The PDK used here is ASAP7 with modified .lib files: the timing, capacitance and power values were changed, while the .lef, .gds and wire RC files are unchanged. All results below are for the modified .lib, and differ from what the original PDK gives.

===== config.mk =====
export PLATFORM = asap7
export DESIGN_NAME = ps2_frame_rx
export DESIGN_NICKNAME = d
export VERILOG_FILES = /design/src/rtl/ps2_frame_rx.sv
export SDC_FILE = /design/constraint.sdc
export NUM_CORES = 1
export LEC_CHECK = 0
export ABC_CLOCK_PERIOD_IN_PS = 1600
export BUFFER_PORTS_ARGS = -buffer_cell BUFx2_ASAP7_75t_R
export CELL_PAD_IN_SITES_DETAIL_PLACEMENT = 0
export CELL_PAD_IN_SITES_GLOBAL_PLACEMENT = 1
export CORE_MARGIN = 1
export CORE_UTILIZATION = 32
export CORNER = TC
export DETAILED_ROUTE_END_ITERATION = 8
export PLACE_DENSITY_LB_ADDON = 0.1
export SETUP_SLACK_MARGIN = 20.0
export SYNTH_ARGS = -nofsm -noshare
export SYNTH_HDL_FRONTEND = slang
export SYNTH_SLANG_ARGS = --single-unit
export TC_NLDM_LIB_FILES = /design/modified/asap7sc7p5t_AO_RVT_TT_nldm_211120.lib /design/modified/asap7sc7p5t_INVBUF_RVT_TT_nldm_220122.lib /design/modified/asap7sc7p5t_OA_RVT_TT_nldm_211120.lib /design/modified/asap7sc7p5t_SIMPLE_RVT_TT_nldm_211120.lib /design/modified/asap7sc7p5t_SEQ_RVT_TT_nldm_220123.lib

===== constraint.sdc =====
# times in ps, capacitances in fF
create_clock -name clock -period 1600 [get_ports clock]
set_clock_uncertainty 20 [all_clocks]
set_input_delay 240 -clock clock [delete_from_list [all_inputs] [get_ports clock]]
set_output_delay 240 -clock clock [all_outputs]
set_load 2 [all_outputs]

===== src/rtl/ps2_frame_rx.sv =====
// PS/2 device-to-host frame receiver: synchronizes and deglitches the PS/2 lines,
// decodes 11-bit odd-parity frames and buffers received bytes in a small FIFO.
module ps2_frame_rx #(
    parameter int SYNC_STAGES    = 2,
    parameter int FILTER_LEN     = 8,
    parameter int TIMEOUT_CYCLES = 100000,
    parameter int FIFO_DEPTH     = 4
) (
    input  logic       clock,
    input  logic       reset_n,
    input  logic       ps2_clock,
    input  logic       ps2_data,
    input  logic       read_fin,
    output logic       ready,
    output logic [7:0] data,
    output logic       frame_err,
    output logic       overflow
);
    localparam int FW = $clog2(FILTER_LEN + 1);
    localparam int TW = $clog2(TIMEOUT_CYCLES + 1);
    localparam int PW = $clog2(FIFO_DEPTH);

    typedef enum logic [1:0] {IDLE, RECV, CHECK} state_t;

    logic [SYNC_STAGES-1:0] clk_sync, dat_sync;
    logic                   clk_s, dat_s;
    logic                   filt_clk;
    logic [FW-1:0]          flt_cnt;
    logic                   sample_evt;

    state_t        state;
    logic [3:0]    bit_cnt;
    logic [TW-1:0] to_cnt;
    logic [7:0]    shreg;
    logic          parity_bit, stop_bit;
    logic          frame_ok, push;

    logic [7:0]    mem [FIFO_DEPTH];
    logic [PW-1:0] wr_ptr, rd_ptr;
    logic [PW:0]   count;
    logic          rf_q, pop, full, push_ok;

    always_ff @(posedge clock or negedge reset_n) begin
        if (!reset_n) begin
            clk_sync <= '1;
            dat_sync <= '1;
        end else begin
            clk_sync <= {clk_sync[SYNC_STAGES-2:0], ps2_clock};
            dat_sync <= {dat_sync[SYNC_STAGES-2:0], ps2_data};
        end
    end

    assign clk_s = clk_sync[SYNC_STAGES-1];
    assign dat_s = dat_sync[SYNC_STAGES-1];

    // The filtered level flips on the FILTER_LEN-th consecutive differing sample.
    always_ff @(posedge clock or negedge reset_n) begin
        if (!reset_n) begin
            filt_clk <= 1'b1;
            flt_cnt  <= '0;
        end else if (clk_s != filt_clk) begin
            if (flt_cnt == FW'(FILTER_LEN - 1)) begin
                filt_clk <= ~filt_clk;
                flt_cnt  <= '0;
            end else begin
                flt_cnt <= flt_cnt + 1'b1;
            end
        end else begin
            flt_cnt <= '0;
        end
    end

    assign sample_evt = filt_clk & ~clk_s & (flt_cnt == FW'(FILTER_LEN - 1));
    assign frame_ok   = (^{shreg, parity_bit}) & stop_bit;
    assign push       = (state == CHECK) & frame_ok;

    always_ff @(posedge clock or negedge reset_n) begin
        if (!reset_n) begin
            state      <= IDLE;
            bit_cnt    <= '0;
            to_cnt     <= '0;
            shreg      <= '0;
            parity_bit <= 1'b0;
            stop_bit   <= 1'b0;
            frame_err  <= 1'b0;
        end else begin
            frame_err <= 1'b0;
            case (state)
                IDLE: begin
                    if (sample_evt && !dat_s) begin
                        state   <= RECV;
                        bit_cnt <= '0;
                        to_cnt  <= '0;
                    end
                end
                RECV: begin
                    if (sample_evt) begin
                        to_cnt  <= '0;
                        bit_cnt <= bit_cnt + 1'b1;
                        if (bit_cnt < 4'd8) begin
                            shreg <= {dat_s, shreg[7:1]};
                        end else if (bit_cnt == 4'd8) begin
                            parity_bit <= dat_s;
                        end else begin
                            stop_bit <= dat_s;
                            state    <= CHECK;
                        end
                    end else if (to_cnt == TW'(TIMEOUT_CYCLES - 1)) begin
                        frame_err <= 1'b1;
                        state     <= IDLE;
                        to_cnt    <= '0;
                        bit_cnt   <= '0;
                    end else begin
                        to_cnt <= to_cnt + 1'b1;
                    end
                end
                CHECK: begin
                    frame_err <= ~frame_ok;
                    state     <= IDLE;
                    bit_cnt   <= '0;
                end
                default: state <= IDLE;
            endcase
        end
    end

    // Pop is evaluated first, so a simultaneous push into a full buffer still fits.
    assign full    = (count == (PW+1)'(FIFO_DEPTH));
    assign pop     = read_fin & ~rf_q & (count != '0);
    assign push_ok = push & (~full | pop);

    always_ff @(posedge clock or negedge reset_n) begin
        if (!reset_n) begin
            rf_q     <= 1'b0;
            wr_ptr   <= '0;
            rd_ptr   <= '0;
            count    <= '0;
            overflow <= 1'b0;
            for (int i = 0; i < FIFO_DEPTH; i++) mem[i] <= '0;
        end else begin
            rf_q <= read_fin;
            if (push_ok) begin
                mem[wr_ptr] <= shreg;
                wr_ptr      <= wr_ptr + 1'b1;
            end
            if (pop) rd_ptr <= rd_ptr + 1'b1;
            if (push & full & ~pop) overflow <= 1'b1;
            case ({push_ok, pop})
                2'b10:   count <= count + 1'b1;
                2'b01:   count <= count - 1'b1;
                default: count <= count;
            endcase
        end
    end

    assign ready = (count != '0);
    assign data  = mem[rd_ptr];

endmodule

===== asap7_excerpts/config.mk =====
# Some lines of asap7/config.mk
# The design's config.mk overrides what is set with ?=.
export DONT_USE_CELLS          = *x1p*_ASAP7* *xp*_ASAP7*
export DONT_USE_CELLS          += SDF* ICG*
export IO_PLACER_H             ?= M4
export IO_PLACER_V             ?= M5
export MIN_ROUTING_LAYER       ?= M2
export MIN_CLK_ROUTING_LAYER   ?= M4
export MAX_ROUTING_LAYER       ?= M7

===== asap7_excerpts/tech.lef =====
# Some lines of asap7/lef/asap7_tech_1x_201209.lef
LAYER M2
  TYPE ROUTING ;
  DIRECTION HORIZONTAL ;
  WIDTH 0.018 ;
  PITCH 0.045 0.036 ;
END M2
LAYER M3
  TYPE ROUTING ;
  DIRECTION VERTICAL ;
  PITCH 0.036 ;
  WIDTH 0.018 ;
END M3
LAYER M4
  TYPE ROUTING ;
  DIRECTION HORIZONTAL ;
  PITCH 0.048 ;
  WIDTH 0.024 ;
END M4
LAYER M5
  TYPE ROUTING ;
  DIRECTION VERTICAL ;
  PITCH 0.048 ;
  WIDTH 0.024 ;
END M5
LAYER M6
  TYPE ROUTING ;
  DIRECTION HORIZONTAL ;
  PITCH 0.064 ;
  WIDTH 0.032 ;
END M6
LAYER M7
  TYPE ROUTING ;
  DIRECTION VERTICAL ;
  PITCH 0.064 ;
  WIDTH 0.032 ;
  TYPE ROUTING ;
  DIRECTION VERTICAL ;
END M7
# Some lines of asap7/lef/asap7sc7p5t_28_R_1x_220121a.lef
SITE asap7sc7p5t
  CLASS CORE ;
  SIZE 0.054 BY 0.270 ;
END asap7sc7p5t

===== asap7_excerpts/setRC.tcl =====
# Some lines of asap7/setRC.tcl
# Resistance in kohm and capacitance in fF, per um of wire. Final timing uses extracted values instead.
set_layer_rc -layer M2 -resistance 4.62311E-02 -capacitance 1.84542E-01
set_layer_rc -layer M3 -resistance 3.63251E-02 -capacitance 1.53955E-01
set_layer_rc -layer M4 -resistance 2.03083E-02 -capacitance 1.89434E-01
set_layer_rc -layer M5 -resistance 1.93005E-02 -capacitance 1.71593E-01
set_layer_rc -layer M6 -resistance 1.18619E-02 -capacitance 1.76146E-01
set_layer_rc -layer M7 -resistance 1.25311E-02 -capacitance 1.47030E-01
set_wire_rc -signal -resistance 3.23151E-02 -capacitance 1.73323E-01
set_wire_rc -clock -resistance 5.13971E-02 -capacitance 1.44549E-01

===== asap7_excerpts/modified/cells.lib =====
/* modified .lib: these are not the original PDK's values */
/* An excerpt, not the whole library; the values are the modified ones that the flow read. Cells:
   for some kinds of gate, the type with the most instances after synthesis of the first run. Some
   cells of the worst setup path after layout of the first run are included. Some of that path's
   arcs have their delay table, with only the index points near the path's slews and loads. Where
   several tables fit an arc's edges, the slowest sets its delay; tables that set no delay on this
   path are left out. The other tables are samples, cut to their first index points. Units and
   nominal conditions, the same in each file, are given once. Everything else is left out. */
/* /design/modified/asap7sc7p5t_AO_RVT_TT_nldm_211120.lib (modified) */
library (asap7sc7p5t_AO_RVT_TT_nldm_211120) {
  delay_model : table_lookup;
  capacitive_load_unit (1,ff);
  leakage_power_unit : "1pW";
  time_unit : "1ps";
  voltage_unit : "1V";
  nom_voltage : 0.7;
  lu_table_template (delay_template_7x7_x1) {
    variable_1 : input_net_transition;
    variable_2 : total_output_net_capacitance;
  }
  power_lut_template (power_template_7x7_x1) {
    variable_1 : input_transition_time;
    variable_2 : total_output_net_capacitance;
  }
  cell (AO21x1_ASAP7_75t_R) {
    area : 0.08748;
    pin (Y) {
      direction : output;
      function : "(A1 * A2) + (B)";
      max_capacitance : 46.08;
      timing () {
        related_pin : "B";
        timing_sense : positive_unate;
        timing_type : combinational;
        when : "(!A1 * A2)";
        cell_fall (delay_template_7x7_x1) {
          index_1 ("5, 10, 20, 40");
          index_2 ("0.72, 1.44");
          values ( \
            "24.3477, 27.9176", \
            "25.8083, 29.3786", \
            "28.8024, 32.3489", \
            "33.8618, 37.5279" \
          );
        }
      }
    }
    pin (A1) {
      direction : input;
      capacitance : 0.567145;
      rise_capacitance : 0.567145;
      fall_capacitance : 0.558429;
    }
    pin (A2) {
      direction : input;
      capacitance : 0.58142;
      rise_capacitance : 0.58142;
      fall_capacitance : 0.581002;
    }
    pin (B) {
      direction : input;
      capacitance : 0.582152;
      rise_capacitance : 0.5758;
      fall_capacitance : 0.582152;
    }
  }
  cell (AOI21x1_ASAP7_75t_R) {
    area : 0.11664;
    leakage_power () {
      value : 97.7584;
    }
    pin (Y) {
      direction : output;
      function : "(!A1 * !B) + (!A2 * !B)";
      max_capacitance : 23.04;
      internal_power () {
        related_pin : "B";
        when : "(!A1 * !A2)";
        rise_power (power_template_7x7_x1) {
          index_1 ("5, 10, 20");
          index_2 ("0.36, 0.72");
          values ( \
            "0.299315, 0.303973", \
            "0.292536, 0.298329", \
            "0.292227, 0.292155" \
          );
        }
      }
    }
    pin (A1) {
      direction : input;
      capacitance : 1.13477;
      rise_capacitance : 1.12081;
      fall_capacitance : 1.13477;
    }
    pin (A2) {
      direction : input;
      capacitance : 0.982555;
      rise_capacitance : 0.982555;
      fall_capacitance : 0.981714;
    }
    pin (B) {
      direction : input;
      capacitance : 1.15706;
      rise_capacitance : 1.15706;
      fall_capacitance : 1.15505;
    }
  }
}
/* /design/modified/asap7sc7p5t_INVBUF_RVT_TT_nldm_220122.lib (modified) */
library (asap7sc7p5t_INVBUF_RVT_TT_nldm_211120) {
  lu_table_template (delay_template_7x7_x1) {
    variable_1 : input_net_transition;
    variable_2 : total_output_net_capacitance;
  }
  cell (BUFx2_ASAP7_75t_R) {
    area : 0.0729;
    leakage_power () {
      value : 79.1271;
    }
    pin (Y) {
      direction : output;
      function : "A";
      max_capacitance : 92.16;
      timing () {
        related_pin : "A";
        timing_sense : positive_unate;
        timing_type : combinational;
        cell_fall (delay_template_7x7_x1) {
          index_1 ("10, 20, 40");
          index_2 ("1.44, 2.88, 5.76");
          values ( \
            "25.7975, 29.7276, 36.4648", \
            "30.5079, 34.3284, 40.9798", \
            "38.7473, 42.7796, 49.5433" \
          );
        }
      }
    }
    pin (A) {
      direction : input;
      capacitance : 0.678534;
      rise_capacitance : 0.678534;
      fall_capacitance : 0.678472;
    }
  }
  cell (INVx1_ASAP7_75t_R) {
    area : 0.04374;
    leakage_power () {
      value : 56.2747;
    }
    pin (Y) {
      direction : output;
      function : "!A";
      max_capacitance : 46.08;
      timing () {
        related_pin : "A";
        timing_sense : negative_unate;
        timing_type : combinational;
        cell_fall (delay_template_7x7_x1) {
          index_1 ("80, 160");
          index_2 ("5.76, 11.52, 23.04");
          values ( \
            "73.0709, 105.456, 162.995", \
            "98.7789, 142.8, 208.461" \
          );
        }
      }
    }
    pin (A) {
      direction : input;
      capacitance : 0.731515;
      rise_capacitance : 0.731515;
      fall_capacitance : 0.731183;
    }
  }
}
/* /design/modified/asap7sc7p5t_OA_RVT_TT_nldm_211120.lib (modified) */
library (asap7sc7p5t_OA_RVT_TT_nldm_211120) {
  lu_table_template (delay_template_7x7_x1) {
    variable_1 : input_net_transition;
    variable_2 : total_output_net_capacitance;
  }
  cell (OA211x2_ASAP7_75t_R) {
    area : 0.11664;
    leakage_power () {
      value : 172.706;
    }
    pin (Y) {
      direction : output;
      function : "(A1 * B * C) + (A2 * B * C)";
      max_capacitance : 92.16;
      timing () {
        related_pin : "C";
        timing_sense : positive_unate;
        timing_type : combinational;
        when : "(A1 * A2 * B)";
        cell_fall (delay_template_7x7_x1) {
          index_1 ("80, 160");
          index_2 ("1.44, 2.88, 5.76");
          values ( \
            "73.0641, 77.7772, 85.1427", \
            "98.6089, 103.849, 111.942" \
          );
        }
      }
    }
    pin (A1) {
      direction : input;
      capacitance : 0.683329;
      rise_capacitance : 0.676372;
      fall_capacitance : 0.683329;
    }
    pin (A2) {
      direction : input;
      capacitance : 0.723671;
      rise_capacitance : 0.723311;
      fall_capacitance : 0.723671;
    }
    pin (B) {
      direction : input;
      capacitance : 0.551337;
      rise_capacitance : 0.551337;
      fall_capacitance : 0.542569;
    }
    pin (C) {
      direction : input;
      capacitance : 0.566236;
      rise_capacitance : 0.566236;
      fall_capacitance : 0.554198;
    }
  }
}
/* /design/modified/asap7sc7p5t_SIMPLE_RVT_TT_nldm_211120.lib (modified) */
library (asap7sc7p5t_SIMPLE_RVT_TT_nldm_211120) {
  lu_table_template (delay_template_7x7_x1) {
    variable_1 : input_net_transition;
    variable_2 : total_output_net_capacitance;
  }
  power_lut_template (power_template_7x7_x1) {
    variable_1 : input_transition_time;
    variable_2 : total_output_net_capacitance;
  }
  cell (AND2x2_ASAP7_75t_R) {
    area : 0.08748;
    leakage_power () {
      value : 95.863;
    }
    pin (Y) {
      direction : output;
      function : "(A * B)";
      max_capacitance : 92.16;
      timing () {
        related_pin : "A";
        timing_sense : positive_unate;
        timing_type : combinational;
        cell_rise (delay_template_7x7_x1) {
          index_1 ("5, 10, 20");
          index_2 ("1.44, 2.88");
          values ( \
            "26.6854, 31.6061", \
            "28.3488, 33.2547", \
            "31.5191, 36.4166" \
          );
        }
      }
      internal_power () {
        related_pin : "B";
        rise_power (power_template_7x7_x1) {
          index_1 ("5, 10, 20");
          index_2 ("1.44, 2.88, 5.76");
          values ( \
            "0.201362, 0.210478, 0.219812", \
            "0.197472, 0.206488, 0.216037", \
            "0.190466, 0.195699, 0.204026" \
          );
        }
      }
    }
    pin (A) {
      direction : input;
      capacitance : 0.531659;
      rise_capacitance : 0.531659;
      fall_capacitance : 0.517113;
    }
    pin (B) {
      direction : input;
      capacitance : 0.578954;
      rise_capacitance : 0.578627;
      fall_capacitance : 0.578954;
    }
  }
  cell (NAND2x1_ASAP7_75t_R) {
    area : 0.08748;
    leakage_power () {
      value : 52.0042;
    }
    pin (Y) {
      direction : output;
      function : "(!A) + (!B)";
      max_capacitance : 46.08;
      timing () {
        related_pin : "A";
        timing_sense : negative_unate;
        timing_type : combinational;
        cell_rise (delay_template_7x7_x1) {
          index_1 ("5, 10, 20");
          index_2 ("0.72, 1.44");
          values ( \
            "14.3204, 18.411", \
            "16.6876, 20.9125", \
            "21.736, 25.8812" \
          );
        }
      }
    }
    pin (A) {
      direction : input;
      capacitance : 1.35655;
      rise_capacitance : 1.35655;
      fall_capacitance : 1.30694;
    }
    pin (B) {
      direction : input;
      capacitance : 1.35675;
      rise_capacitance : 1.35471;
      fall_capacitance : 1.35675;
    }
  }
  cell (NOR2x1_ASAP7_75t_R) {
    area : 0.08748;
    leakage_power () {
      value : 77.9597;
    }
    pin (Y) {
      direction : output;
      function : "(!A * !B)";
      max_capacitance : 46.08;
      timing () {
        related_pin : "A";
        timing_sense : negative_unate;
        timing_type : combinational;
        cell_rise (delay_template_7x7_x1) {
          index_1 ("5, 10, 20");
          index_2 ("0.72, 1.44, 2.88");
          values ( \
            "15.5735, 20.2814, 29.5559", \
            "18.0966, 22.8416, 32.1643", \
            "22.1024, 27.3824, 36.7552" \
          );
        }
      }
    }
    pin (A) {
      direction : input;
      capacitance : 1.16158;
      rise_capacitance : 1.11794;
      fall_capacitance : 1.16158;
    }
    pin (B) {
      direction : input;
      capacitance : 1.17993;
      rise_capacitance : 1.17993;
      fall_capacitance : 1.17706;
    }
  }
  cell (OR3x1_ASAP7_75t_R) {
    area : 0.08748;
    leakage_power () {
      value : 63.2234;
    }
    pin (Y) {
      direction : output;
      function : "(A) + (B) + (C)";
      max_capacitance : 46.08;
      timing () {
        related_pin : "A";
        timing_sense : positive_unate;
        timing_type : combinational;
        cell_rise (delay_template_7x7_x1) {
          index_1 ("5, 10, 20");
          index_2 ("0.72, 1.44, 2.88");
          values ( \
            "17.2961, 21.2745, 28.8349", \
            "19.4745, 23.4454, 31.0177", \
            "23.212, 27.1925, 34.7732" \
          );
        }
      }
    }
    pin (A) {
      direction : input;
      capacitance : 0.774877;
      rise_capacitance : 0.774877;
      fall_capacitance : 0.77213;
    }
    pin (B) {
      direction : input;
      capacitance : 0.724511;
      rise_capacitance : 0.709683;
      fall_capacitance : 0.724511;
    }
    pin (C) {
      direction : input;
      capacitance : 0.724886;
      rise_capacitance : 0.708675;
      fall_capacitance : 0.724886;
    }
  }
  cell (TIEHIx1_ASAP7_75t_R) {
    area : 0.04374;
    leakage_power () {
      value : 0.569941;
    }
    pin (H) {
      direction : output;
      function : "1";
    }
  }
  cell (XOR2x2_ASAP7_75t_R) {
    area : 0.16038;
    leakage_power () {
      value : 150.756;
    }
    pin (Y) {
      direction : output;
      function : "(A * !B) + (!A * B)";
      max_capacitance : 92.16;
      timing () {
        related_pin : "A";
        timing_sense : positive_unate;
        timing_type : combinational;
        when : "!B";
        cell_rise (delay_template_7x7_x1) {
          index_1 ("5, 10");
          index_2 ("1.44, 2.88");
          values ( \
            "32.2523, 37.7221", \
            "33.9412, 39.4073" \
          );
        }
      }
    }
    pin (A) {
      direction : input;
      capacitance : 1.17867;
      rise_capacitance : 1.07411;
      fall_capacitance : 1.17867;
    }
    pin (B) {
      direction : input;
      capacitance : 1.2442;
      rise_capacitance : 1.2442;
      fall_capacitance : 1.23435;
    }
  }
}
/* /design/modified/asap7sc7p5t_SEQ_RVT_TT_nldm_220123.lib (modified) */
library (asap7sc7p5t_SEQ_RVT_TT_nldm_220123) {
  lu_table_template (delay_template_7x7) {
    variable_1 : input_net_transition;
    variable_2 : total_output_net_capacitance;
  }
  power_lut_template (passive_power_template_7x1) {
    variable_1 : input_transition_time;
  }
  cell (DFFASRHQNx1_ASAP7_75t_R) {
    area : 0.37908;
    leakage_power () {
      value : 164.476;
    }
    pin (QN) {
      direction : output;
      function : "IQN";
      max_capacitance : 46.08;
      timing () {
        related_pin : "CLK";
        timing_sense : non_unate;
        timing_type : rising_edge;
        cell_rise (delay_template_7x7) {
          index_1 ("20, 40");
          index_2 ("5.76, 11.52, 23.04");
          values ( \
            "106.088, 136.705, 194.472", \
            "113.117, 143.703, 201.668" \
          );
        }
      }
    }
    pin (CLK) {
      direction : input;
      capacitance : 0.541592;
      rise_capacitance : 0.541592;
      fall_capacitance : 0.539482;
      internal_power () {
        when : "(!D * !RESETN * !SETN * !QN)";
        rise_power (passive_power_template_7x1) {
          index_1 ("5, 10");
          values ( \
            "0.248323, 0.24562" \
          );
        }
      }
    }
    pin (D) {
      direction : input;
      capacitance : 0.657164;
      rise_capacitance : 0.657164;
      fall_capacitance : 0.653743;
    }
    pin (RESETN) {
      direction : input;
      capacitance : 0.865554;
      rise_capacitance : 0.865554;
      fall_capacitance : 0.862669;
    }
    pin (SETN) {
      direction : input;
      capacitance : 1.26296;
      rise_capacitance : 1.26037;
      fall_capacitance : 1.26296;
    }
    ff (IQN,IQNN) {
      clear : "!SETN";
      clocked_on : "CLK";
      next_state : "!D";
      preset : "!RESETN";
    }
  }
}

Results with the modified .lib:
Use of the excerpt's cells after synthesis of the first run
{"cell_type": "DFFASRHQNx1", "n": 84, "total_area_um2": 31.843}
{"cell_type": "AND2x2", "n": 48, "total_area_um2": 4.199}
{"cell_type": "AOI21x1", "n": 41, "total_area_um2": 4.782}
{"cell_type": "INVx1", "n": 40, "total_area_um2": 1.750}
{"cell_type": "AO21x1", "n": 29, "total_area_um2": 2.537}
{"cell_type": "BUFx2", "n": 20, "total_area_um2": 1.458}
{"cell_type": "NAND2x1", "n": 19, "total_area_um2": 1.662}
{"cell_type": "NOR2x1", "n": 16, "total_area_um2": 1.400}
{"cell_type": "OR3x1", "n": 14, "total_area_um2": 1.225}
{"cell_type": "XOR2x2", "n": 13, "total_area_um2": 2.085}
{"cell_type": "OA211x2", "n": 13, "total_area_um2": 1.516}
{"cell_type": "TIEHIx1", "n": 1, "total_area_um2": 0.044}
{"cell_type": "types not in the excerpt (16)", "n": 86, "total_area_um2": 9.579}
{"cell_type": "total", "n": 424, "total_area_um2": 64.079}

Worst setup path after layout of the first run, arc by arc
With extracted wires. A load is pins plus wire; the timer also models wire resistance, so a delay can differ from the table's value at that load.
{"block": "layout_launch", "path_kind": "reg-to-output", "launch_clock_arrival_ps": 89.2}
{"cell_type": "DFFASRHQNx1", "arc": "CLK to QN", "edge_in_out": "rise to rise", "wire_delay_in_ps": 0.0, "input_transition_ps": 35.5, "fanout": 10, "load_cap_fF": 8.67, "cell_delay_ps": 126.1}
{"cell_type": "INVx1", "arc": "A to Y", "edge_in_out": "rise to fall", "wire_delay_in_ps": 1.0, "input_transition_ps": 115.2, "fanout": 8, "load_cap_fF": 6.31, "cell_delay_ps": 87.4}
{"cell_type": "OA211x2", "arc": "C to Y", "edge_in_out": "fall to fall", "wire_delay_in_ps": 1.4, "input_transition_ps": 106.3, "fanout": 1, "load_cap_fF": 0.68, "cell_delay_ps": 78.9}
{"cell_type": "AO21x1", "arc": "B to Y", "edge_in_out": "fall to fall", "wire_delay_in_ps": 0.1, "input_transition_ps": 17.5, "fanout": 1, "load_cap_fF": 1.14, "cell_delay_ps": 30.0}
{"cell_type": "BUFx2", "arc": "A to Y", "edge_in_out": "fall to fall", "wire_delay_in_ps": 0.2, "input_transition_ps": 17.2, "fanout": 1, "load_cap_fF": 2.19, "cell_delay_ps": 31.1}
{"block": "layout_path_end", "t_arrival_ps": 445.6, "required_time_ps": 1340.0, "setup_slack_ps": 894.4}

Results with the modified .lib:
==> results of run 1 <==
[per-stage QoR]
step	cells	util, %	hold slack (ps)
finish	617	36.32	42.52
global route	617	36.32	46.81
CTS	617	36.32	42.62
detailed placement	603	35.38	46.89
global placement	603	35.38	45.76
floorplan	507	-	45.24
[per-layer routing]
layer,up-vias,share of wire (%)
M7,-,0
M6,0,0
M5,0,1.9
M4,18,3.9
M3,103,52
M2,2275,42
M1,1496,-
[cell type report]
class,count,area [sq um]
clock buffer,14,1.852
fill,972,126.0
inverter,40,1.750
multi-input combinational,274,28.43
sequential,84,31.84
tap,104,3.033
tie,84,3.674
timing repair buffer,17,1.283
[worst paths after layout]
path / start / end / slack [ps] / cells past startpoint
worst max-delay path: rd_ptr[1]$_DFFE_PN0P_ / data[1] / 894 / 4
worst min-delay path: clk_sync[0]$_DFF_PN1_ / clk_sync[1]$_DFF_PN1_ / 43 / 1
worst max register to register: shreg[7]$_DFFE_PN0P_ / mem[28]$_DFFE_PN0P_ / 969 / 7
worst min register to register: clk_sync[0]$_DFF_PN1_ / clk_sync[1]$_DFF_PN1_ / 43 / 1
max in group asynchronous: reset_n / mem[0]$_DFFE_PN0P_ / 1231 / 2
min in group asynchronous: reset_n / to_cnt[7]$_DFFE_PN0P_ / 139 / 1
[power by group through the flow]
stage,clock [mW],combinational (mW),sequential [mW]
floorplan,0,0.00602,0.0453
global placement,0,0.00800,0.0455
detailed placement,0,0.00804,0.0456
CTS,0.0478,0.00806,0.0441
global route,0.0496,0.00860,0.0442
finish,0.0467,0.00802,0.0440
[registers in the layout, summed over array words and instances, names as in the netlist]
signal / flops
mem: 32
to_cnt: 17
shreg: 8
bit_cnt: 4
flt_cnt: 4
count: 3
clk_sync: 2
dat_sync: 2
rd_ptr: 2
state: 2
wr_ptr: 2
filt_clk: 1
frame_err: 1
overflow: 1
parity_bit: 1
rf_q: 1
stop_bit: 1
[logic make-up after synthesis]
group | Yosys count | share of synthesized area, %
and+or+nand+nor | 147 | 20.98
AOI/OAI and AO/OA | 104 | 17.57
DFF | 84 | 49.69
buffers and inverters | 65 | 5.870
xor gates and xnor gates | 23 | 5.825
other | 1 | 0.06826
[critical path, delay by kind of cell (launching register included)]
kind                   cells  cell delay (ps)
flip-flops                 1              126
buffers and inverters      2              119
AO/OA/AOI/OAI              2              109
[placed cells by master (no fill, tap or decap), drive strengths merged, types with 2 or more instances in the layout]
cell	Yosys	routed
AND2	48	48
AND3	25	25
AND4	5	5
AO21	29	29
AO22	2	2
AOI21	41	41
BUF	25	31
DFFASRHQN	84	84
INV	40	40
NAND2	19	19
NOR2	16	16
NOR3	2	2
OA21	6	6
OA211	13	13
OAI21	12	12
OR2	5	5
OR3	14	14
OR4	5	5
OR5	8	8
TIEHI	1	84
XNOR2	10	10
XOR2	13	13
==> metrics.txt, run 1 <==
category of the worst setup path launch point register; M3 Use GR 11.95%; library cell with the largest summed area after synthesis DFFASRHQNx1_ASAP7_75t_R; routed wirelength normalized by instance count 1.909 um; type of element capturing the critical path primary output; placement-stage worst setup slack 976.8 ps; TritonCTS Buffers 9; maximum root-to-sink buffer count 2; CTS H-tree lvls 3; root buffer selected by CTS BUFx4_ASAP7_75t_R; design internal power 0.06847 mW; synthesis-to-finish area growth 12.15%; detailed placer's ending HPWL 802.3 um; run status finished clean; total routing usage reported by global routing 5.759%; class of the tightest hold or removal check register to register; post-detailed-route count of antenna-violating nets 0; routed wire length 1178 um; clock tree from TritonCTS built; cell leakage power 39.87 nW; Cells after Synth 424; net switching share of the total power between 30% and 40%; Pwr Total 0.09881 mW; via count of the first global-routing pass 3608; worst rel slew slack between 20% and 30%; power per unit of standard cell area 1375 nW/um^2; critical path required time 1340 ps; DRC 0; fraction of final layout cells with drive strength greater than 1 24.76%; crit path cell chain INVx1, OA211x2, AO21x1, BUFx2; total count of max-transition violations in the final report 0; count of warnings emitted by yosys 1; worst vdd ir 0.0004828 V; # IOs 16; effective utilization at floorplan around a third; cell area after placement 70.01 sq um; M2 Usage GRT 13.15%; Sw Pwr a little over 0.03 mW; Port Buffers 15; proportion of netlist area held by the largest area contributor between 40% and 50%; RSZ-0062 raised after global routing no; total number of vias 3892; Rows between 50 and 60; portion of total power attributed to sequential cells between 40 and 50%; highest attainable clock frequency 1.417 GHz; routability congestion estimate from global placement 0.5260; clock latency on the worst-skew pair 89 ps; M3 wire length 611 um; proportion of synthesized chip area in sequential cells 49.69%; Hold Vio Cnt, Final 0; max-capacitance violation count 0; Mean Syn Cell Area 0.1511 sq um; 1st-iter DRT viols 75; number of nets in the final layout 515; clock share of power between 40% and 50%; measured slew at the worst slew-check pin 244.0 ps; most numerous cell in the Yosys netlist DFFASRHQNx1_ASAP7_75t_R; Synth top cells by count DFFASRHQNx1_ASAP7_75t_R (84), AND2x2_ASAP7_75t_R (48), AOI21x1_ASAP7_75t_R (41), INVx1_ASAP7_75t_R (40), AO21x1_ASAP7_75t_R (29); Crit Path Category register to primary output; global-route track usage on M4 1.170%; standard cell with the maximum stage delay on the critical path DFFASRHQNx1_ASAP7_75t_R; post-cts hold buffer count 0; wire length of the first global-routing pass 1888 um; Clk pin slew, worst setup/hold paths 35 ps; maximum number of pins on one net before global-route repair 55; number of distinct library cells after synthesis 28; Routed M2 length about 500 um; most used flip-flop cell after synthesis DFFASRHQNx1_ASAP7_75t_R; share of power burned in combinational logic 8.1%; final worst path period need 705.6 ps; amount of wire on M4 after detailed routing 46 um; Crit Path Max Fanout 10; Via-to-Cell Ratio 6.308; global route hottest layer M2; Final TNS setup 0 ps; synthesized flop and latch total 84; die boundary width 16.15 um; post-cts gate resize count 0; number of buffers inserted to repair setup after CTS 0; total congestion overflow after global routing 0; core area 197.9 sq um; full die area 260.8 sq um; ant diodes 0; Die Ht 16.15 um; data arrival time of the critical path 446 ps; Final setup viols 0; post-route clock period utilization between 40 and 50%; Synth area leaders DFFASRHQNx1_ASAP7_75t_R (50%), AOI21x1_ASAP7_75t_R (7.5%), AND2x2_ASAP7_75t_R (6.6%); cell area after synthesis 64.08 sq um; highest cell delay on the worst timing path 126 ps; share of flip-flops with an asynchronous set or reset after synthesis 100.0%; number of sinks driven by the clock tree 84; number of detailed-route iterations in the first pass 3; minimum setup slack in the final design 894.4 ps; cell area after layout 71.86 sq um
(Power assumes the default switching activity.)
==> inputs of run 2 (changes only) <==
--- a/config.mk
+++ b/config.mk
@@ -5,7 +5,7 @@
 export SDC_FILE = /design/constraint.sdc
 export NUM_CORES = 1
 export LEC_CHECK = 0
-export ABC_CLOCK_PERIOD_IN_PS = 1600
+export ABC_CLOCK_PERIOD_IN_PS = 640
 export BUFFER_PORTS_ARGS = -buffer_cell BUFx2_ASAP7_75t_R
 export CELL_PAD_IN_SITES_DETAIL_PLACEMENT = 0
 export CELL_PAD_IN_SITES_GLOBAL_PLACEMENT = 1
==> constraint.sdc (replaced) <==
# times in ps, capacitances in fF
create_clock -name clock -period 640 [get_ports clock]
set_clock_uncertainty 20 [all_clocks]
set_input_delay 96 -clock clock [delete_from_list [all_inputs] [get_ports clock]]
set_output_delay 96 -clock clock [all_outputs]
set_load 2 [all_outputs]
Results with the modified .lib:
==> run 2 against run 1 <==
Effect of this change: die area stayed put; final area is 1.5% higher; sequential cell count stayed put; final cell count is 2.6% higher; worst hold slack worse by 39 ps; first-iteration DRC count is 6.7% higher; combinational power grew to 2.9 times the previous value; core utilization is 0.55 points higher; highest routed layer unchanged.
==> metrics.txt, run 2 (synthesis results as in run 1) <==
critical path required time 524 ps; utilization of the core after routing 36.86%; routed wirelength normalized by instance count approximately 1.9 um; total congestion overflow after global routing 0; final worst path period need 577.6 ps; Rows 52; number of nets in the final layout 531; M2 Usage GRT between 10% and 20%; number of buffers inserted to repair setup after CTS 0; fill cell count 987; crit path cell chain INVx1, OA211x2, AO21x1, BUFx2; ant diodes 0; most frequent cells in the layout DFFASRHQNx1_ASAP7_75t_R (84), TIEHIx1_ASAP7_75t_R (84), AND2x2_ASAP7_75t_R (48); global-route track usage on M4 1.155%; full die area 260.8 sq um; routability congestion estimate from global placement 0.5307; total count of max-transition violations in the final report 0; category of the worst setup path launch point register; detailed placer's ending HPWL roughly 800 um; Pwr Total between 0.2 and 0.25 mW; type of element capturing the critical path primary output; power per unit of standard cell area ~3200 nW/um^2; Crit Path Category register to primary output; via count of the first global-routing pass approximately 3700; Die Ht approximately 16 um; 1st-iter DRT viols 80; total number of vias between 4000 and 5000; highest attainable clock frequency 1.731 GHz; # IOs 16; registers with the most flip-flops mem x32, to_cnt x17, shreg x8; core area 197.9 sq um; largest register by flop count mem; M3 Use GR 11.70%; die boundary width ~16 um; DRC 0; clock latency on the worst-skew pair 89 ps; number of detailed-route iterations in the first pass 4; fraction of final layout cells with drive strength greater than 1 27.03%; post-cts gate resize count 0; class of the tightest hold or removal check primary input to async pin; CP top delay family flip-flops; run status finished clean; maximum root-to-sink buffer count 2; flip-flop count of the largest register, all copies and words added 32; wire length of the first global-routing pass 1896 um; post-cts hold buffer count 3; RSZ-0062 raised after global routing no; post-route clock period utilization about nine tenths; Port Buffers 15; Crit Path Max Fanout 10; max-capacitance violation count 0; effective utilization at floorplan 32.38%; total routing usage reported by global routing 5.733%; standard cell with the maximum stage delay on the critical path DFFASRHQNx1_ASAP7_75t_R; clock tree from TritonCTS built; TritonCTS Buffers 9; root buffer selected by CTS BUFx4_ASAP7_75t_R; worst vdd ir 0.0009951 V; post-detailed-route count of antenna-violating nets 0; Clk pin slew, worst setup/hold paths 34 ps; worst rel slew slack 27.40%; synthesis-to-finish area growth 13.83%; Routed M2 length between 500 and 600 um; global route hottest layer M2; cell leakage power about 41 nW; CTS H-tree lvls 3; maximum number of pins on one net before global-route repair 45; buffers plus inverters on the worst setup path 2; M3 wire length 616 um; number of sinks driven by the clock tree 84; Final TNS setup 0 ps; highest cell delay on the worst timing path 131 ps; routed wire length 1188 um; Via-to-Cell Ratio 6.367; data arrival time of the critical path 462 ps; measured slew at the worst slew-check pin 232.3 ps; Final setup viols 0; amount of wire on M4 after detailed routing just over 40 um; Hold Vio Cnt, Final 0
-- run 2: changes by cell type in the layout (fill, tap and decap cells not counted) --
cell                change
BUFx2_ASAP7_75t_R       +7
BUFx8_ASAP7_75t_R       -3
INVx3_ASAP7_75t_R       +1
BUFx6f_ASAP7_75t_R      +1
BUFx3_ASAP7_75t_R      +10
-- run 2: layer usage --
metal | part of all wire [%] | up-vias
M2 | 43 | 2375
M5 | 1.9 | 0
M4 | 3.5 | 18
M7 | 0 | -
M6 | 0 | 0
M3 | 52 | 109
M1 | - | 1528
-- run 2: through the flow --
step / setup WS, ps / cells / hold slack, ps / instance area [sq um]
after global placement: 68.34 / 614 / 46.15 / 71.03
after global routing: 40.55 / 633 / 4.316 / 72.94
final: 62.45 / 633 / 3.272 / 72.94
after CTS: 57.21 / 631 / 0.4955 / 72.80
after detailed placement: 63.44 / 614 / 45.84 / 71.03
after floorplan: 76.37 / 507 / 42.40 / 67.71
-- run 2: path summary, 6_finish.rpt --
| path | from | to | slack (ps) | cells after the start |
|---|---|---|---|---|
| max reg2reg | flt_cnt[1]$_DFF_PN0_ | to_cnt[13]$_DFFE_PN0P_ | 63 | 7 |
| max | rd_ptr[1]$_DFFE_PN0P_ | data[1] | 62 | 4 |
| min in group clock | read_fin | rf_q$_DFF_PN0_ | 12 | 2 |
| max in group asynchronous | reset_n | mem[0]$_DFFE_PN0P_ | 447 | 2 |
| min | reset_n | to_cnt[7]$_DFFE_PN0P_ | 3 | 1 |
| min reg2reg | clk_sync[0]$_DFF_PN1_ | clk_sync[1]$_DFF_PN1_ | 44 | 1 |
-- run 2: power by group --
group          internal, mW  total (mW)  switching (mW)
sequential            0.104       0.109         0.00438
clock                0.0459       0.105          0.0589
combinational       0.00963      0.0236          0.0140
-- run 2: cell type report --
cell class | count | area (sq um) | area share (%)
multi-input cells | 274 | 28.43 | 38.98
flip-flops and latches | 84 | 31.84 | 43.65
well taps | 104 | 3.033 | 4.158
clock buffers | 13 | 1.473 | 2.019
tie cells | 84 | 3.674 | 5.037
inverters | 40 | 1.750 | 2.399
clock inverters | 1 | 0.07290 | 0.09994
repair buffers | 33 | 2.668 | 3.658
-- run 2: worst register-to-register path, stage by stage (launching register included) --
cell and delay, ps:
DFFASRHQNx1_ASAP7_75t_R 108, OR3x1_ASAP7_75t_R 63, OR5x1_ASAP7_75t_R 76, AO21x1_ASAP7_75t_R 59
OR5x1_ASAP7_75t_R 83, OR3x1_ASAP7_75t_R 60, XOR2x2_ASAP7_75t_R 61, AND2x2_ASAP7_75t_R 28
==> inputs of run 3 (changes only) <==
--- a/config.mk
+++ b/config.mk
@@ -14,6 +14,7 @@
 export CORNER = TC
 export DETAILED_ROUTE_END_ITERATION = 8
 export PLACE_DENSITY_LB_ADDON = 0.1
+export RECOVER_POWER = 100
 export SETUP_SLACK_MARGIN = 20.0
 export SYNTH_ARGS = -nofsm -noshare
 export SYNTH_HDL_FRONTEND = slang
Results with the modified .lib:
==> run 3 against run 2 <==
Effect of this change: final cell count did not move; wire length about the same; final area is 0.16% lower; sequential cell count is the same; core utilization fell by 0.059 points; setup slack worse by 0.74 ps; count of clock-buffer cells in the layout stayed put; via count is essentially flat; register-to-register slack about the same; critical path depth grew 3; total power is 0.19% lower; global-route usage did not move; largest cell class unchanged; highest routed layer unchanged.
==> metrics.txt, run 3 (synthesis results as in run 1) <==
die boundary width 16.15 um; measured slew at the worst slew-check pin 319.2 ps; Sw Pwr 0.07720 mW; critical path required time 688 ps; Rows 52; total count of max-transition violations in the final report 0; portion of total power attributed to sequential cells 45.9%; number of nets in the final layout 531; type of element capturing the critical path register; design internal power 0.1593 mW; detailed placer's ending HPWL a little over 800 um; core area 197.9 sq um; Crit Path Max Fanout 7; maximum root-to-sink buffer count 2; wire length of the first global-routing pass 1896 um; critical register-to-register path endpoint to_cnt[13]$_DFFE_PN0P_; worst hold margin 13.07 ps; largest register by flop count mem; Hold Vio Cnt, Final 0; Final setup viols 0; post-route clock period utilization 90.36%; effective utilization at floorplan 32.38%; class of the tightest hold or removal check primary input to register; minimum setup slack in the final design ~62 ps; cell leakage power 40.99 nW; routed wirelength normalized by instance count ~1.9 um; 1st-iter DRT viols 77; total congestion overflow after global routing 0; ant diodes 0; fraction of final layout cells with drive strength greater than 1 27.03%; routed wire length 1189 um; Routed M2 length 508 um; Via-to-Cell Ratio 6.370; synthesis-to-finish area growth 13.65%; Worst Reg2Reg Path Length in Cells 7; # IOs 16; M3 wire length 616 um; startpoint of the tightest hold check path read_fin; data arrival time of the critical path 626 ps; Pwr Total 0.2365 mW; via count of the first global-routing pass 3668; share of power burned in combinational logic roughly a tenth; DRC 0; number of sinks driven by the clock tree 84; capture endpoint of the worst hold path rf_q$_DFF_PN0_; flip-flop count of the largest register, all copies and words added 32; reg-to-reg slack, setup just over 60 ps; Final TNS setup 0 ps; final worst path period need 578.3 ps; run status finished clean; RSZ-0062 raised after global routing no; registers with the most flip-flops mem x32, to_cnt x17, shreg x8; Crit Path Category register to register; routability congestion estimate from global placement roughly 0.53; full die area 260.8 sq um; total routing usage reported by global routing 5.733%; max-capacitance violation count 0; clock tree from TritonCTS built; clock latency on the worst-skew pair 89 ps; clock share of power 44.3%; amount of wire on M4 after detailed routing between 40 and 50 um; CTS H-tree lvls 3; total number of vias 4032; utilization of the core after routing 36.80%; Die Ht approximately 16 um; category of the worst setup path launch point register; Hold Path Depth 2; Port Buffers 15; net switching share of the total power 32.64%; Clk pin slew, worst setup/hold paths roughly 34 ps; launch point of the worst reg-to-reg path flt_cnt[1]$_DFF_PN0_; number of detailed-route iterations in the first pass 4; power per unit of standard cell area between 3000 and 4000 nW/um^2; post-detailed-route count of antenna-violating nets 0; highest attainable clock frequency 1.729 GHz; TritonCTS Buffers 9; root buffer selected by CTS BUFx4_ASAP7_75t_R; number of buffers inserted to repair setup after CTS 0; most frequent cells in the layout DFFASRHQNx1_ASAP7_75t_R (84), TIEHIx1_ASAP7_75t_R (84), AND2x2_ASAP7_75t_R (48); maximum number of pins on one net before global-route repair 45; placement-stage worst setup slack about 63 ps; worst rel slew slack less than 1%; worst vdd ir approximately 0.0010 V
## run 3: worst max-delay path by stage
stage	slack, ps	from	depth (start not counted)	to
6_report	62	flt_cnt[1]$_DFF_PN0_	7	to_cnt[13]$_DFFE_PN0P_
5_1_grt	41	parity_bit$_DFFE_PN0P_	7	mem[26]$_DFFE_PN0P_
4_1_cts	57	rd_ptr[1]$_DFFE_PN0P_	4	data[1]
3_5_place_dp	63	flt_cnt[1]$_DFF_PN0_	7	to_cnt[13]$_DFFE_PN0P_
3_3_place_gp	68	flt_cnt[1]$_DFF_PN0_	7	to_cnt[13]$_DFFE_PN0P_
2_1_floorplan	76	flt_cnt[0]$_DFF_PN0_	8	to_cnt[13]$_DFFE_PN0P_
## run 3: layer usage
layer  vias up  track usage, %  share of wire (%)
M1        1528               -                  -
M2        2381           13.35                 43
M3         103           11.70                 52
M4          20           1.155                3.4
M5           0           1.714                1.9
M6           0               0                  0
M7           -               0                  0
## run 3: worst max-delay path, cell delays in order (launching register included)
cell and delay (ps):
DFFASRHQNx1_ASAP7_75t_R 108, OR3x1_ASAP7_75t_R 63, OR5x1_ASAP7_75t_R 76, AO21x1_ASAP7_75t_R 59
OR5x1_ASAP7_75t_R 82, OR3x1_ASAP7_75t_R 60, XOR2x2_ASAP7_75t_R 60, AND2x2_ASAP7_75t_R 28
## run 3: metrics by stage
step	area [sq um]	instances
finish	72.83	633
global route	72.83	633
CTS	72.80	631
detailed placement	71.03	614
global placement	71.03	614
floorplan	67.71	507
## run 3: area by class of cell
| cell class | count | area [sq um] |
|---|---|---|
| fill | 991 | 125.1 |
| inverter | 40 | 1.750 |
| clock buffer | 13 | 1.473 |
| tie | 84 | 3.674 |
| clock inverter | 1 | 0.07290 |
| sequential | 84 | 31.84 |
| multi-input combinational | 274 | 28.43 |
| tap | 104 | 3.033 |
| timing repair buffer | 33 | 2.552 |
## run 3: power by group through the flow
stage / Sequential (mW) / Clock, mW / Combinational [mW]
after global routing: 0.109 / 0.111 / 0.0245
final: 0.109 / 0.105 / 0.0230
after global placement: 0.112 / 0 / 0.0231
after CTS: 0.109 / 0.107 / 0.0235
after floorplan: 0.113 / 0 / 0.0150
after detailed placement: 0.112 / 0 / 0.0231
## run 3: repair_timing
action | 4_1_cts | 5_1_grt
gates resized for setup | 0 | 0
endpoints found under the hold margin | 3 | 2
hold buffers | 3 | 2
